`config.mk`:
```
export PLATFORM = asap7
export DESIGN_NAME = mby_gcm_deque_sched
export DESIGN_NICKNAME = d
export VERILOG_FILES = /design/src/rtl/mby_gmm_pkg.sv /design/src/rtl/mby_gcm_deq_fifo.sv /design/src/rtl/mby_gcm_deque_sched.sv
export SDC_FILE = /design/constraint.sdc
export NUM_CORES = 2
export LEC_CHECK = 0
export ABC_AREA = 1
export BUFFER_PORTS_ARGS = -buffer_cell BUFx2_ASAP7_75t_R
export CORE_UTILIZATION = 45
export CORNER = BC
export DETAILED_ROUTE_END_ITERATION = 8
export PLACE_DENSITY_LB_ADDON = 0.2
export SYNTH_ARGS = -nofsm -noshare
export SYNTH_HDL_FRONTEND = slang
export SYNTH_SLANG_ARGS = --single-unit
```
`constraint.sdc`:
```
# times in ps, capacitances in fF
create_clock -name cclk -period 714 [get_ports cclk]
set_input_delay 142.8 -clock cclk [delete_from_list [all_inputs] [get_ports cclk]]
set_output_delay 142.8 -clock cclk [all_outputs]
set_load 1 [all_outputs]
```
`src/rtl/mby_gmm_pkg.sv`:
```
`default_nettype none
// ============================================================================
// Module : mby_gmm_pkg
// Desc   : Shared types and constants for the GCM dequeue scheduler.
// Rev    : 1.0  initial release
// ============================================================================
package mby_gmm_pkg;

  localparam int MBY_MAX_NUM_MGP     = 8;
  localparam int MBY_GCM_DEQ_PORT_W  = 6;
  localparam int MBY_GCM_DEQ_CNT_W   = 8;
  localparam int MBY_GCM_DEQ_NUM_REQ = 2 * MBY_MAX_NUM_MGP + 1;
  localparam int MBY_GCM_DEQ_VP_REQ  = MBY_GCM_DEQ_NUM_REQ - 1;

  typedef struct packed {
    logic [MBY_GCM_DEQ_PORT_W-1:0] port;
    logic [MBY_GCM_DEQ_CNT_W-1:0]  cnt;
  } mby_gcm_deq_evt_t;

  // Requester numbering: left MGP i -> 2i, right MGP i -> 2i+1, VP last.
  function automatic int mby_gcm_left_req(input int mgp);
    return 2 * mgp;
  endfunction

  function automatic int mby_gcm_right_req(input int mgp);
    return 2 * mgp + 1;
  endfunction

endpackage
`default_nettype wire

```
`src/rtl/mby_gcm_deq_fifo.sv`:
```
`default_nettype none
// ============================================================================
// Module : mby_gcm_deq_fifo
// Desc   : DEPTH-entry flop FIFO holding dequeue events of one requester.
// Rev    : 1.0  initial release
// ============================================================================
module mby_gcm_deq_fifo #(
  parameter int DEPTH = 4,
  parameter int W     = 14
) (
  input  logic         clk,
  input  logic         rst,
  input  logic         i_push,
  input  logic         i_pop,
  input  logic [W-1:0] i_din,
  output logic [W-1:0] o_dout,
  output logic         o_full,
  output logic         o_empty
);

  localparam int c_AW = $clog2(DEPTH);

  logic [W-1:0]    r_mem [DEPTH];
  logic [c_AW-1:0] r_wr_ptr;
  logic [c_AW-1:0] r_rd_ptr;
  logic [c_AW:0]   r_count;

  // Storage carries no reset; the pointers alone define validity.
  always_ff @(posedge clk) begin
    if (i_push) begin
      r_mem[r_wr_ptr] <= i_din;
    end
  end

  always_ff @(posedge clk) begin
    if (rst) begin
      r_wr_ptr <= '0;
      r_rd_ptr <= '0;
      r_count  <= '0;
    end else begin
      if (i_push) r_wr_ptr <= r_wr_ptr + c_AW'(1);
      if (i_pop)  r_rd_ptr <= r_rd_ptr + c_AW'(1);
      case ({i_push, i_pop})
        2'b10:   r_count <= r_count + (c_AW+1)'(1);
        2'b01:   r_count <= r_count - (c_AW+1)'(1);
        default: r_count <= r_count;
      endcase
    end
  end

  assign o_dout  = r_mem[r_rd_ptr];
  assign o_full  = (r_count == (c_AW+1)'(DEPTH));
  assign o_empty = (r_count == '0);

endmodule
`default_nettype wire

```
`src/rtl/mby_gcm_deque_sched.sv`:
```
`default_nettype none
// ============================================================================
// Module : mby_gcm_deque_sched
// Desc   : Round-robin merge of per-requester dequeue FIFOs into one output
//          register. Define MBY_GCM_DEQ_STATS_EN for drop/grant counters.
// Rev    : 1.0  initial release
// ============================================================================
module mby_gcm_deque_sched
  import mby_gmm_pkg::*;
#(
  parameter int NUM_REQ = MBY_GCM_DEQ_NUM_REQ,
  parameter int DEPTH   = 4,
  parameter int PORT_W  = MBY_GCM_DEQ_PORT_W,
  parameter int CNT_W   = MBY_GCM_DEQ_CNT_W,
  parameter int REQ_W   = (NUM_REQ > 1) ? $clog2(NUM_REQ) : 1
) (
  input  logic                      cclk,
  input  logic                      reset,
  input  logic [NUM_REQ-1:0]        deq_valid,
  input  logic [NUM_REQ*PORT_W-1:0] deq_port,
  input  logic [NUM_REQ*CNT_W-1:0]  deq_cnt,
  output logic                      out_valid,
  input  logic                      out_ready,
  output logic [REQ_W-1:0]          out_req,
  output logic [PORT_W-1:0]         out_port,
  output logic [CNT_W-1:0]          out_cnt,
  output logic [NUM_REQ-1:0]        ovf_sticky,
  input  logic [NUM_REQ-1:0]        ovf_clr
`ifdef MBY_GCM_DEQ_STATS_EN
  ,
  output logic [15:0]               drop_total,
  output logic [31:0]               grant_total
`endif
);

  localparam int c_EVT_W = PORT_W + CNT_W;

  logic [NUM_REQ-1:0] w_full;
  logic [NUM_REQ-1:0] w_empty;
  logic [NUM_REQ-1:0] w_push;
  logic [NUM_REQ-1:0] w_pop;
  logic [NUM_REQ-1:0] w_drop;
  logic [c_EVT_W-1:0] w_dout [NUM_REQ];

  logic               w_load;
  logic               w_found;
  logic               w_grant;
  logic [REQ_W-1:0]   w_win;
  logic [REQ_W:0]     w_sum;

  logic               r_valid;
  logic [REQ_W-1:0]   r_req;
  logic [c_EVT_W-1:0] r_evt;
  logic [REQ_W-1:0]   r_rr_ptr;
  logic [NUM_REQ-1:0] r_ovf;

  assign w_load  = ~r_valid | out_ready;
  assign w_grant = w_load & w_found;

  // A pop frees a slot in the same cycle, so a full FIFO being granted can still take a push.
  generate
    for (genvar r = 0; r < NUM_REQ; r++) begin : g_fifo
      assign w_pop[r]  = w_grant && (w_win == REQ_W'(r));
      assign w_push[r] = deq_valid[r] & (~w_full[r] | w_pop[r]);
      assign w_drop[r] = deq_valid[r] & w_full[r] & ~w_pop[r];

      mby_gcm_deq_fifo #(
        .DEPTH (DEPTH),
        .W     (c_EVT_W)
      ) u_fifo (
        .clk     (cclk),
        .rst     (reset),
        .i_push  (w_push[r]),
        .i_pop   (w_pop[r]),
        .i_din   ({deq_port[r*PORT_W +: PORT_W], deq_cnt[r*CNT_W +: CNT_W]}),
        .o_dout  (w_dout[r]),
        .o_full  (w_full[r]),
        .o_empty (w_empty[r])
      );
    end
  endgenerate

  // Search starts at r_rr_ptr; empty flags are registered, so same-cycle pushes never win.
  always_comb begin
    w_found = 1'b0;
    w_win   = '0;
    w_sum   = '0;
    for (int i = 0; i < NUM_REQ; i++) begin
      w_sum = {1'b0, r_rr_ptr} + (REQ_W+1)'(i);
      if (w_sum >= (REQ_W+1)'(NUM_REQ)) begin
        w_sum = w_sum - (REQ_W+1)'(NUM_REQ);
      end
      if (!w_found && !w_empty[w_sum[REQ_W-1:0]]) begin
        w_found = 1'b1;
        w_win   = w_sum[REQ_W-1:0];
      end
    end
  end

  always_ff @(posedge cclk) begin
    if (reset) begin
      r_valid  <= 1'b0;
      r_req    <= '0;
      r_evt    <= '0;
      r_rr_ptr <= '0;
      r_ovf    <= '0;
    end else begin
      if (w_load) begin
        r_valid <= w_found;
      end
      if (w_grant) begin
        r_req    <= w_win;
        r_evt    <= w_dout[w_win];
        r_rr_ptr <= (w_win == REQ_W'(NUM_REQ - 1)) ? '0 : w_win + REQ_W'(1);
      end
      r_ovf <= (r_ovf & ~ovf_clr) | w_drop;
    end
  end

  assign out_valid  = r_valid;
  assign out_req    = r_req;
  assign out_port   = r_evt[c_EVT_W-1:CNT_W];
  assign out_cnt    = r_evt[CNT_W-1:0];
  assign ovf_sticky = r_ovf;

`ifdef MBY_GCM_DEQ_STATS_EN
  logic [15:0] r_drop_total;
  logic [31:0] r_grant_total;
  logic [16:0] w_drop_sum;

  assign w_drop_sum = {1'b0, r_drop_total} + 17'($countones(w_drop));

  always_ff @(posedge cclk) begin
    if (reset) begin
      r_drop_total  <= '0;
      r_grant_total <= '0;
    end else begin
      r_drop_total <= w_drop_sum[16] ? 16'hFFFF : w_drop_sum[15:0];
      if (w_grant) begin
        r_grant_total <= r_grant_total + 32'd1;
      end
    end
  end

  assign drop_total  = r_drop_total;
  assign grant_total = r_grant_total;
`endif

endmodule
`default_nettype wire
```
## Word-level counts from Yosys, hierarchy flattened

Memories as Yosys holds them, arrays and structs flattened. A register that Yosys moved wholly into a read port is not among the register bits.
Cells that the tools add are included.

- Order comparisons: 35
- $add $sub $neg: 102
- Bitwise logic cells: 109
- Mux-type cells: 174
- $mul: 0
- Shifts and indexed selects: 0
- Divide/modulo/power cells: 0
- Equal/unequal tests: 67
- Reductions and logical operators: 99

Operator list:

| cell | count |
|---|---|
| 5-bit two-way mux | 35 |
| 5-bit by 6-bit < comparator with 1-bit output (second input constant) | 17 |
| 3-bit one-hot mux with 2 select lines | 17 |
| 6-bit by 5-bit >= comparator with 1-bit output (second input constant) | 16 |
| 1-bit binary-select mux with 5-bit select | 17 |
| 5-bit subtractor (second input constant) | 17 |
| 14-bit binary-select mux with 5-bit select | 1 |
| 2-bit by 1-bit adder with 2-bit output (second input constant) | 34 |
| 1-bit two-way mux | 68 |
| 2-bit two-way mux | 34 |
| 1-bit AND | 52 |
| 3-bit by 1-bit adder with 3-bit output (second input constant) | 17 |
| 3-bit equality test (second input constant) | 17 |
| 3-bit zero test | 17 |
| 3-bit by 1-bit subtractor with 3-bit output (second input constant) | 17 |
| 5-bit by 4-bit adder with 6-bit output (second input constant) | 8 |
| 5-bit by 4-bit equality test with 1-bit output (second input constant) | 8 |
| 1-bit inverter | 35 |
| 2-bit by 1-bit equality test with 1-bit output (second input constant) | 17 |
| 2-bit equality test (second input constant) | 17 |
| 2-bit nonzero test | 17 |
| 1-bit logical AND | 33 |
| 1-bit zero test | 31 |
| 14-bit two-way mux | 2 |
| 17 further kinds | 42 |

- Latch bits: 0
- Bits in registers: 161
- Bits of input ports: 275
- Memory bits (writable): 952
- Memories: 17
- Memory bits (read-only): 0
- Output and inout port bits: 37

Memory list:

| memory | depth | width | read ports | clocked after memory_dff | wr ports | line | RTL |
|---|---|---|---|---|---|---|---|
| g_fifo[0].u_fifo.r_mem | 4 | 14 | 1 | 1 | 1 | mby_gcm_deq_fifo.sv:23 | `logic [W-1:0] r_mem [DEPTH];` |
| g_fifo[10].u_fifo.r_mem | 4 | 14 | 1 | 1 | 1 | mby_gcm_deq_fifo.sv:23 |  |
| g_fifo[11].u_fifo.r_mem | 4 | 14 | 1 | 1 | 1 | mby_gcm_deq_fifo.sv:23 |  |
| g_fifo[12].u_fifo.r_mem | 4 | 14 | 1 | 1 | 1 | mby_gcm_deq_fifo.sv:23 |  |
| g_fifo[13].u_fifo.r_mem | 4 | 14 | 1 | 1 | 1 | mby_gcm_deq_fifo.sv:23 |  |
| g_fifo[14].u_fifo.r_mem | 4 | 14 | 1 | 1 | 1 | mby_gcm_deq_fifo.sv:23 |  |
| 11 more memories | n/a | n/a | n/a | n/a | n/a | n/a |  |

## Longest topological paths before layout

- Word-level depth: 59
- Gate-level depth with buffers: 35
- Depth with buffers taken out: 33

## Hierarchy

From an unflattened synthesis, not the netlist that was laid out.

- Cells, all modules: 7,112
- Area total of the unflattened synthesis: 897.778 um^2

By module, submodules not included:

| module | instances | sequential area each (um^2) | cells each | area an instance (um^2) |
|---|---|---|---|---|
| mby_gcm_deq_fifo at g_fifo[0].u_fifo ... | 13 | 18.954 | 309 | 41.436 |
| mby_gcm_deque_sched | 1 | 12.247 | 1,857 | 192.543 |
| mby_gcm_deq_fifo at g_fifo[10].u_fifo ... | 2 | 18.954 | 310 | 41.801 |
| mby_gcm_deq_fifo at g_fifo[11].u_fifo ... | 2 | 18.954 | 309 | 41.480 |

## Worst setup path after synthesis

Ideal clock, no wire load.

- Kind: reg2reg
- Start point: register r_rr_ptr[2]
- End point: memory g_fifo[16].u_fifo.r_mem[2][4]
- Data arrival time: 609.7 ps
- Stages on the path, launching flop included: 30
- Clock period less this slack: 624.7 ps
- Data required time: 699.0 ps
- Library setup time: 15.0 ps
- Path slack: 89.3 ps
- Path through: DFFHQNx1 BUFx6f NAND2x2 OAI21x1 XOR2x2 BUFx6f NOR2x1 OAI21x1 NAND3x1 AOI21x1 NOR3x2 NAND3x2 NOR3x2 NAND3x2 NOR3x2 NAND3x2 NOR3x2 NAND3x2 NOR2x2 NAND2x2 NOR2x1 AOI21x1 NOR2x2 NAND2x2 NOR2x2 OAI21x1 INVx4 NAND2x2 BUFx4f OA21x2

- Longest elaborated chain between the ends: 59

Ends and longest elaborated chain:

| element | line | RTL |
|---|---|---|
| start: declaration | mby_gcm_deque_sched.sv:54 | `logic [REQ_W-1:0] r_rr_ptr;` |
| start signal: assignment | mby_gcm_deque_sched.sv:114 | `r_rr_ptr <= (w_win == REQ_W'(NUM_REQ - 1)) ? '0 : w_win + REQ_W'(1);` |
| 5-bit by 1-bit adder with 6-bit output | mby_gcm_deque_sched.sv:89 | `w_sum = {1'b0, r_rr_ptr} + (REQ_W+1)'(i);` |
| 5-bit subtractor / 6-bit by 5-bit >= comparator with 1-bit output (equally long branches) | mby_gcm_deque_sched.sv:91, mby_gcm_deque_sched.sv:90 |  |
| 5-bit two-way mux | mby_gcm_deque_sched.sv:90 | `if (w_sum >= (REQ_W+1)'(NUM_REQ)) begin` |
| 1-bit binary-select mux with 5-bit select | mby_gcm_deque_sched.sv:93 | `if (!w_found && !w_empty[w_sum[REQ_W-1:0]]) begin` |
| 1-bit two-way mux (not written as such) | mby_gcm_deque_sched.sv:93 |  |
| 1-bit zero test | mby_gcm_deque_sched.sv:93 |  |
| 1-bit logical AND | mby_gcm_deque_sched.sv:93 |  |
| 1-bit two-way mux | mby_gcm_deque_sched.sv:93 |  |
| (+43 left out) | n/a |  |
| 1-bit logical AND | mby_gcm_deque_sched.sv:93 |  |
| 5-bit two-way mux / 1-bit two-way mux (equally long branches) | mby_gcm_deque_sched.sv:93 |  |
| 5-bit equality test / 1-bit AND (equally long branches) | mby_gcm_deque_sched.sv:63, mby_gcm_deque_sched.sv:58 |  |
| 1-bit logical AND (*) | mby_gcm_deque_sched.sv:63 | `assign w_pop[r] = w_grant && (w_win == REQ_W'(r));` |
| 1-bit OR (*) | mby_gcm_deque_sched.sv:64 | `assign w_push[r] = deq_valid[r] & (~w_full[r] \| w_pop[r]);` |
| 1-bit AND (*) | mby_gcm_deque_sched.sv:64 |  |
| 1-bit two-way mux (*) | mby_gcm_deq_fifo.sv:30 | `if (i_push) begin` |
| 1-bit two-way mux (not written as such) (*) | mby_gcm_deq_fifo.sv:31 | `r_mem[r_wr_ptr] <= i_din;` |
| end: declaration | mby_gcm_deq_fifo.sv:23 |  |

Mark *: on every way between the ends. The rest lies on a longest branch, timed or not. The select of a mux whose other input is x is not followed.

## Worst setup path in the final report

- Start point: register r_rr_ptr[0]
- End point: register r_evt[8]

- Longest elaborated chain between the ends: 57

Ends and longest elaborated chain:

| element | line | RTL |
|---|---|---|
| 5-bit by 1-bit adder with 6-bit output | mby_gcm_deque_sched.sv:89 |  |
| 5-bit subtractor / 6-bit by 5-bit >= comparator with 1-bit output (equally long branches) | mby_gcm_deque_sched.sv:91, mby_gcm_deque_sched.sv:90 |  |
| 5-bit two-way mux | mby_gcm_deque_sched.sv:90 |  |
| 1-bit binary-select mux with 5-bit select | mby_gcm_deque_sched.sv:93 |  |
| 1-bit two-way mux (not written as such) | mby_gcm_deque_sched.sv:93 |  |
| 1-bit zero test | mby_gcm_deque_sched.sv:93 |  |
| 1-bit logical AND | mby_gcm_deque_sched.sv:93 |  |
| 1-bit two-way mux | mby_gcm_deque_sched.sv:93 |  |
| (+40 left out) | n/a |  |
| 1-bit logical AND | mby_gcm_deque_sched.sv:93 |  |
| 1-bit two-way mux | mby_gcm_deque_sched.sv:93 |  |
| 1-bit zero test | mby_gcm_deque_sched.sv:93 |  |
| 1-bit logical AND | mby_gcm_deque_sched.sv:93 |  |
| 5-bit two-way mux | mby_gcm_deque_sched.sv:93 |  |
| 5-bit inverter with 6-bit output (not written as such) | mby_gcm_deque_sched.sv:113 | `r_evt <= w_dout[w_win];` |
| 14-bit binary-select mux with 5-bit select | mby_gcm_deque_sched.sv:113 |  |
| 14-bit two-way mux (not written as such) (2 in a row) | mby_gcm_deque_sched.sv:113 |  |
| end signal: assignment | mby_gcm_deque_sched.sv:113 |  |
| end: declaration | mby_gcm_deque_sched.sv:53 | `logic [c_EVT_W-1:0] r_evt;` |

Parallel ways exist; a longest one is shown, timed or not. The select of a mux whose other input is x is not followed.
A chain may end at the register's enable or synchronous reset.

==> run metrics <==
max-cap violations=0; Leak Pwr=626.3 nW; top sig layer=M6; drt wl/cell=2.863 microns; syn nets=roughly 8200; Avg Synthesized Cell Area=0.1174 sq um; nets=8314; skew final=13.90 ps; register area share after synthesis=36.11%; # IOs=312; Chip Width=47.37 microns; Inserted Clock Buffers=60; fmax=1409 MHz; Worst Setup Start Kind=flop; Synth Register Bits=1147; 1st-iter DRT viols=approximately 1400; most frequent CP cell=NAND2x1; Slew headroom=18.60%; R2R Setup Slk=between 4 and 5 ps; DP Wirelength=16960 microns; row cnt=167; Crit Reg-Reg Startpoint=r_rr_ptr[0]$_SDFFE_PP0P_; Hold Crit Depth=1; Cell Area, Synth=926.2 sq um; Final period util=99.37%; Pre-antenna DRT Iters=6; PortBufs=311; critical path's largest stage delay=54 ps; fin crit period=709.5 ps; Via-to-Cell Ratio=8.004; crit path DAT=around 780 ps; status=finished, final reports clean; WP data required=780 ps; worst hold path type=flop to flop; PwrDens=around 16000 nW/um^2; Routed M3 length=around 12000 microns; Post-DRT Antenna Nets=0; diode count=0; Slowest cell on crit path=DFFHQNx2; Final setup viols=0; M4 wire length=2392 microns; Worst R2R Path Depth=33; Initial Utilization=between 40% and 50%; M2 Routed Length=9603 microns; Final Hold Violating Endpoints=0; # clock sinks=1147; CTS root buffer=BUFx16f; hold_sp=g_fifo[1].u_fifo.r_rd_ptr[1]$_SDFFE_PP0P_; reg-to-reg critical path endpoint=r_evt[8]$_SDFFE_PP0P_; Clk pin slew, worst setup/hold paths=around 19 ps; GP Congestion=0.6388; most common cell after layout, fill and taps aside=AO21x1; Pins Over Slew Limit=0; DIE AREA=2244 sq um; Hold-fix buffers, CTS=0; crit end category=flop; H-tree depth=2; Synth warnings=1; synthesized instance count=7890; Yosys cell types=41; All-Layer GR Usage=12.30%; final core utilization=48.19%; first-pass GRT wire length=34710 microns; Post-Route WL=24360 microns; share of cells above drive strength 1=25.11%; Worst Tran Pin Value=approximately 260 ps; TritonCTS clock tree=built; Max VDD drop=13160 uV; Worst-Skew Late Latency=86 ps; core box area=2043 sq um; GRT overflow=0; CP Class=flop to flop; Min Hold Slack=38.96 ps; chip height=~47 microns; RSZ-0062 raised after global routing=true; via count=68087; Layout area overhead=6.289%; Residual DRC=0; crit path max fanout=29; vias in the first global route=a little under 60000; largest net degree at the start of global routing=70; most frequent cells in the layout=AO21x1, DFFHQNx1, NAND2x1, INVx1, OA21x2; Max Buffers Root-to-Sink=3
registers in the layout, indices dropped and copies added, names as in the netlist, named ones only:
register                count
g_fifo.u_fifo.r_rd_ptr     34
g_fifo.u_fifo.r_count      51
out_valid                   1
r_evt                      14
ovf_sticky                 17
out_req                     5
g_fifo.u_fifo.r_mem       952
g_fifo.u_fifo.r_wr_ptr     34
r_rr_ptr                    5
synth_stat cells, drive strengths merged:
cell type,instances,share of area [%]
AND2,176,1.7
XNOR2,17,0.29
AND3,337,3.2
AOI211,5,0.094
OA211,5,0.063
OR3,2,0.019
OR4,154,1.7
NAND3,101,1.9
AO21,1190,11
OR2,16,0.15
AOI22,4,0.063
NOR2,542,5.3
OA21,1003,11
NAND2,1155,11
AOI21,97,1.2
INV,1060,5.1
NOR3,37,0.73
OR5,1,0.013
AND5,3,0.038
BUF,443,3.8
OA22,1,0.016
OAI21,328,4.1
AO32,4,0.050
XOR2,26,0.45
AO22,1,0.014
OAI22,24,0.38
DFFHQN,1147,36
AND4,11,0.12
how the worst max path moves through the flow:
stage,startpoint,endpoint,slack [ps],depth (start not counted)
after floorplan,r_rr_ptr[2]$_SDFFE_PP0P_,g_fifo[16].u_fifo.r_mem[2][4]$_DFFE_PP_,89,29
after global placement,r_rr_ptr[0]$_SDFFE_PP0P_,g_fifo[12].u_fifo.r_mem[3][13]$_DFFE_PP_,-24,26
after detailed placement,r_rr_ptr[0]$_SDFFE_PP0P_,g_fifo[12].u_fifo.r_mem[3][13]$_DFFE_PP_,-34,26
after CTS,r_rr_ptr[4]$_SDFFE_PP0P_,g_fifo[7].u_fifo.r_wr_ptr[1]$_SDFFE_PP0P_,-4,30
after global routing,r_rr_ptr[0]$_SDFFE_PP0P_,g_fifo[14].u_fifo.r_mem[1][6]$_DFFE_PP_,-6,30
final,r_rr_ptr[0]$_SDFFE_PP0P_,r_evt[8]$_SDFFE_PP0P_,5,33
layer usage:
metal / global-route usage (%) / vias to the layer above
M7: 0 / -
M6: 0 / 0
M5: 2.193 / 2
M4: 3.035 / 438
M3: 24.96 / 3875
M2: 29.59 / 37730
M1: - / 26042
cell type report:
cell class,instances,area (sq um)
repair buffers,512,42.44
inverters,1060,47.02
clock inverters,17,2.624
well taps,418,12.19
fillers,10625,1058
clock buffers,95,31.46
multi-input cells,5258,514.3
flip-flops and latches,1147,334.5
critical path: cells and delay by family, from the launching register on:
| family | cells | cell delay, ps |
|---|---|---|
| and+or+nand+nor | 19 | 343 |
| DFF | 1 | 54 |
| AOI/OAI and AO/OA | 9 | 125 |
| buffers and inverters | 5 | 98 |
timing repair:
item / 4_1_cts / 5_1_grt
resized for setup: 22 / 42
endpoints found under the setup margin: 754 / 1022
setup buffers: 21 / 63
pin swaps: 13 / 29
gates cloned: 4 / 14
per-stage QoR:
step | instances | setup TNS [ps] | cell area, sq um | setup slack (ps) | power [mW]
after floorplan | 7890 | 0 | 926.2 | 89.25 | 11.81
after global placement | 8293 | -2830 | 937.2 | -24.20 | 13.32
after detailed placement | 8293 | -6354 | 937.2 | -33.52 | 13.35
after CTS | 8430 | -50.00 | 974.9 | -3.971 | 15.60
after global routing | 8507 | -132.7 | 984.5 | -5.814 | 16.21
final | 8507 | 0 | 984.5 | 4.522 | 15.77
kinds of logic after synthesis:
family / synth area share (%)
buffers and inverters: 8.851
DFF: 36.11
and+or+nand+nor: 25.97
AOI/OAI and AO/OA: 28.32
xor gates and xnor gates: 0.7446
power by group:
group	switching, mW	internal [mW]	total [mW]	leakage (nW)
combinational	5.46	3.55	9.01	416
clock	0.927	1.33	2.25	33.6
sequential	0.540	3.96	4.50	176
total	6.93	8.84	15.8	626
(Power assumes the default switching activity.)
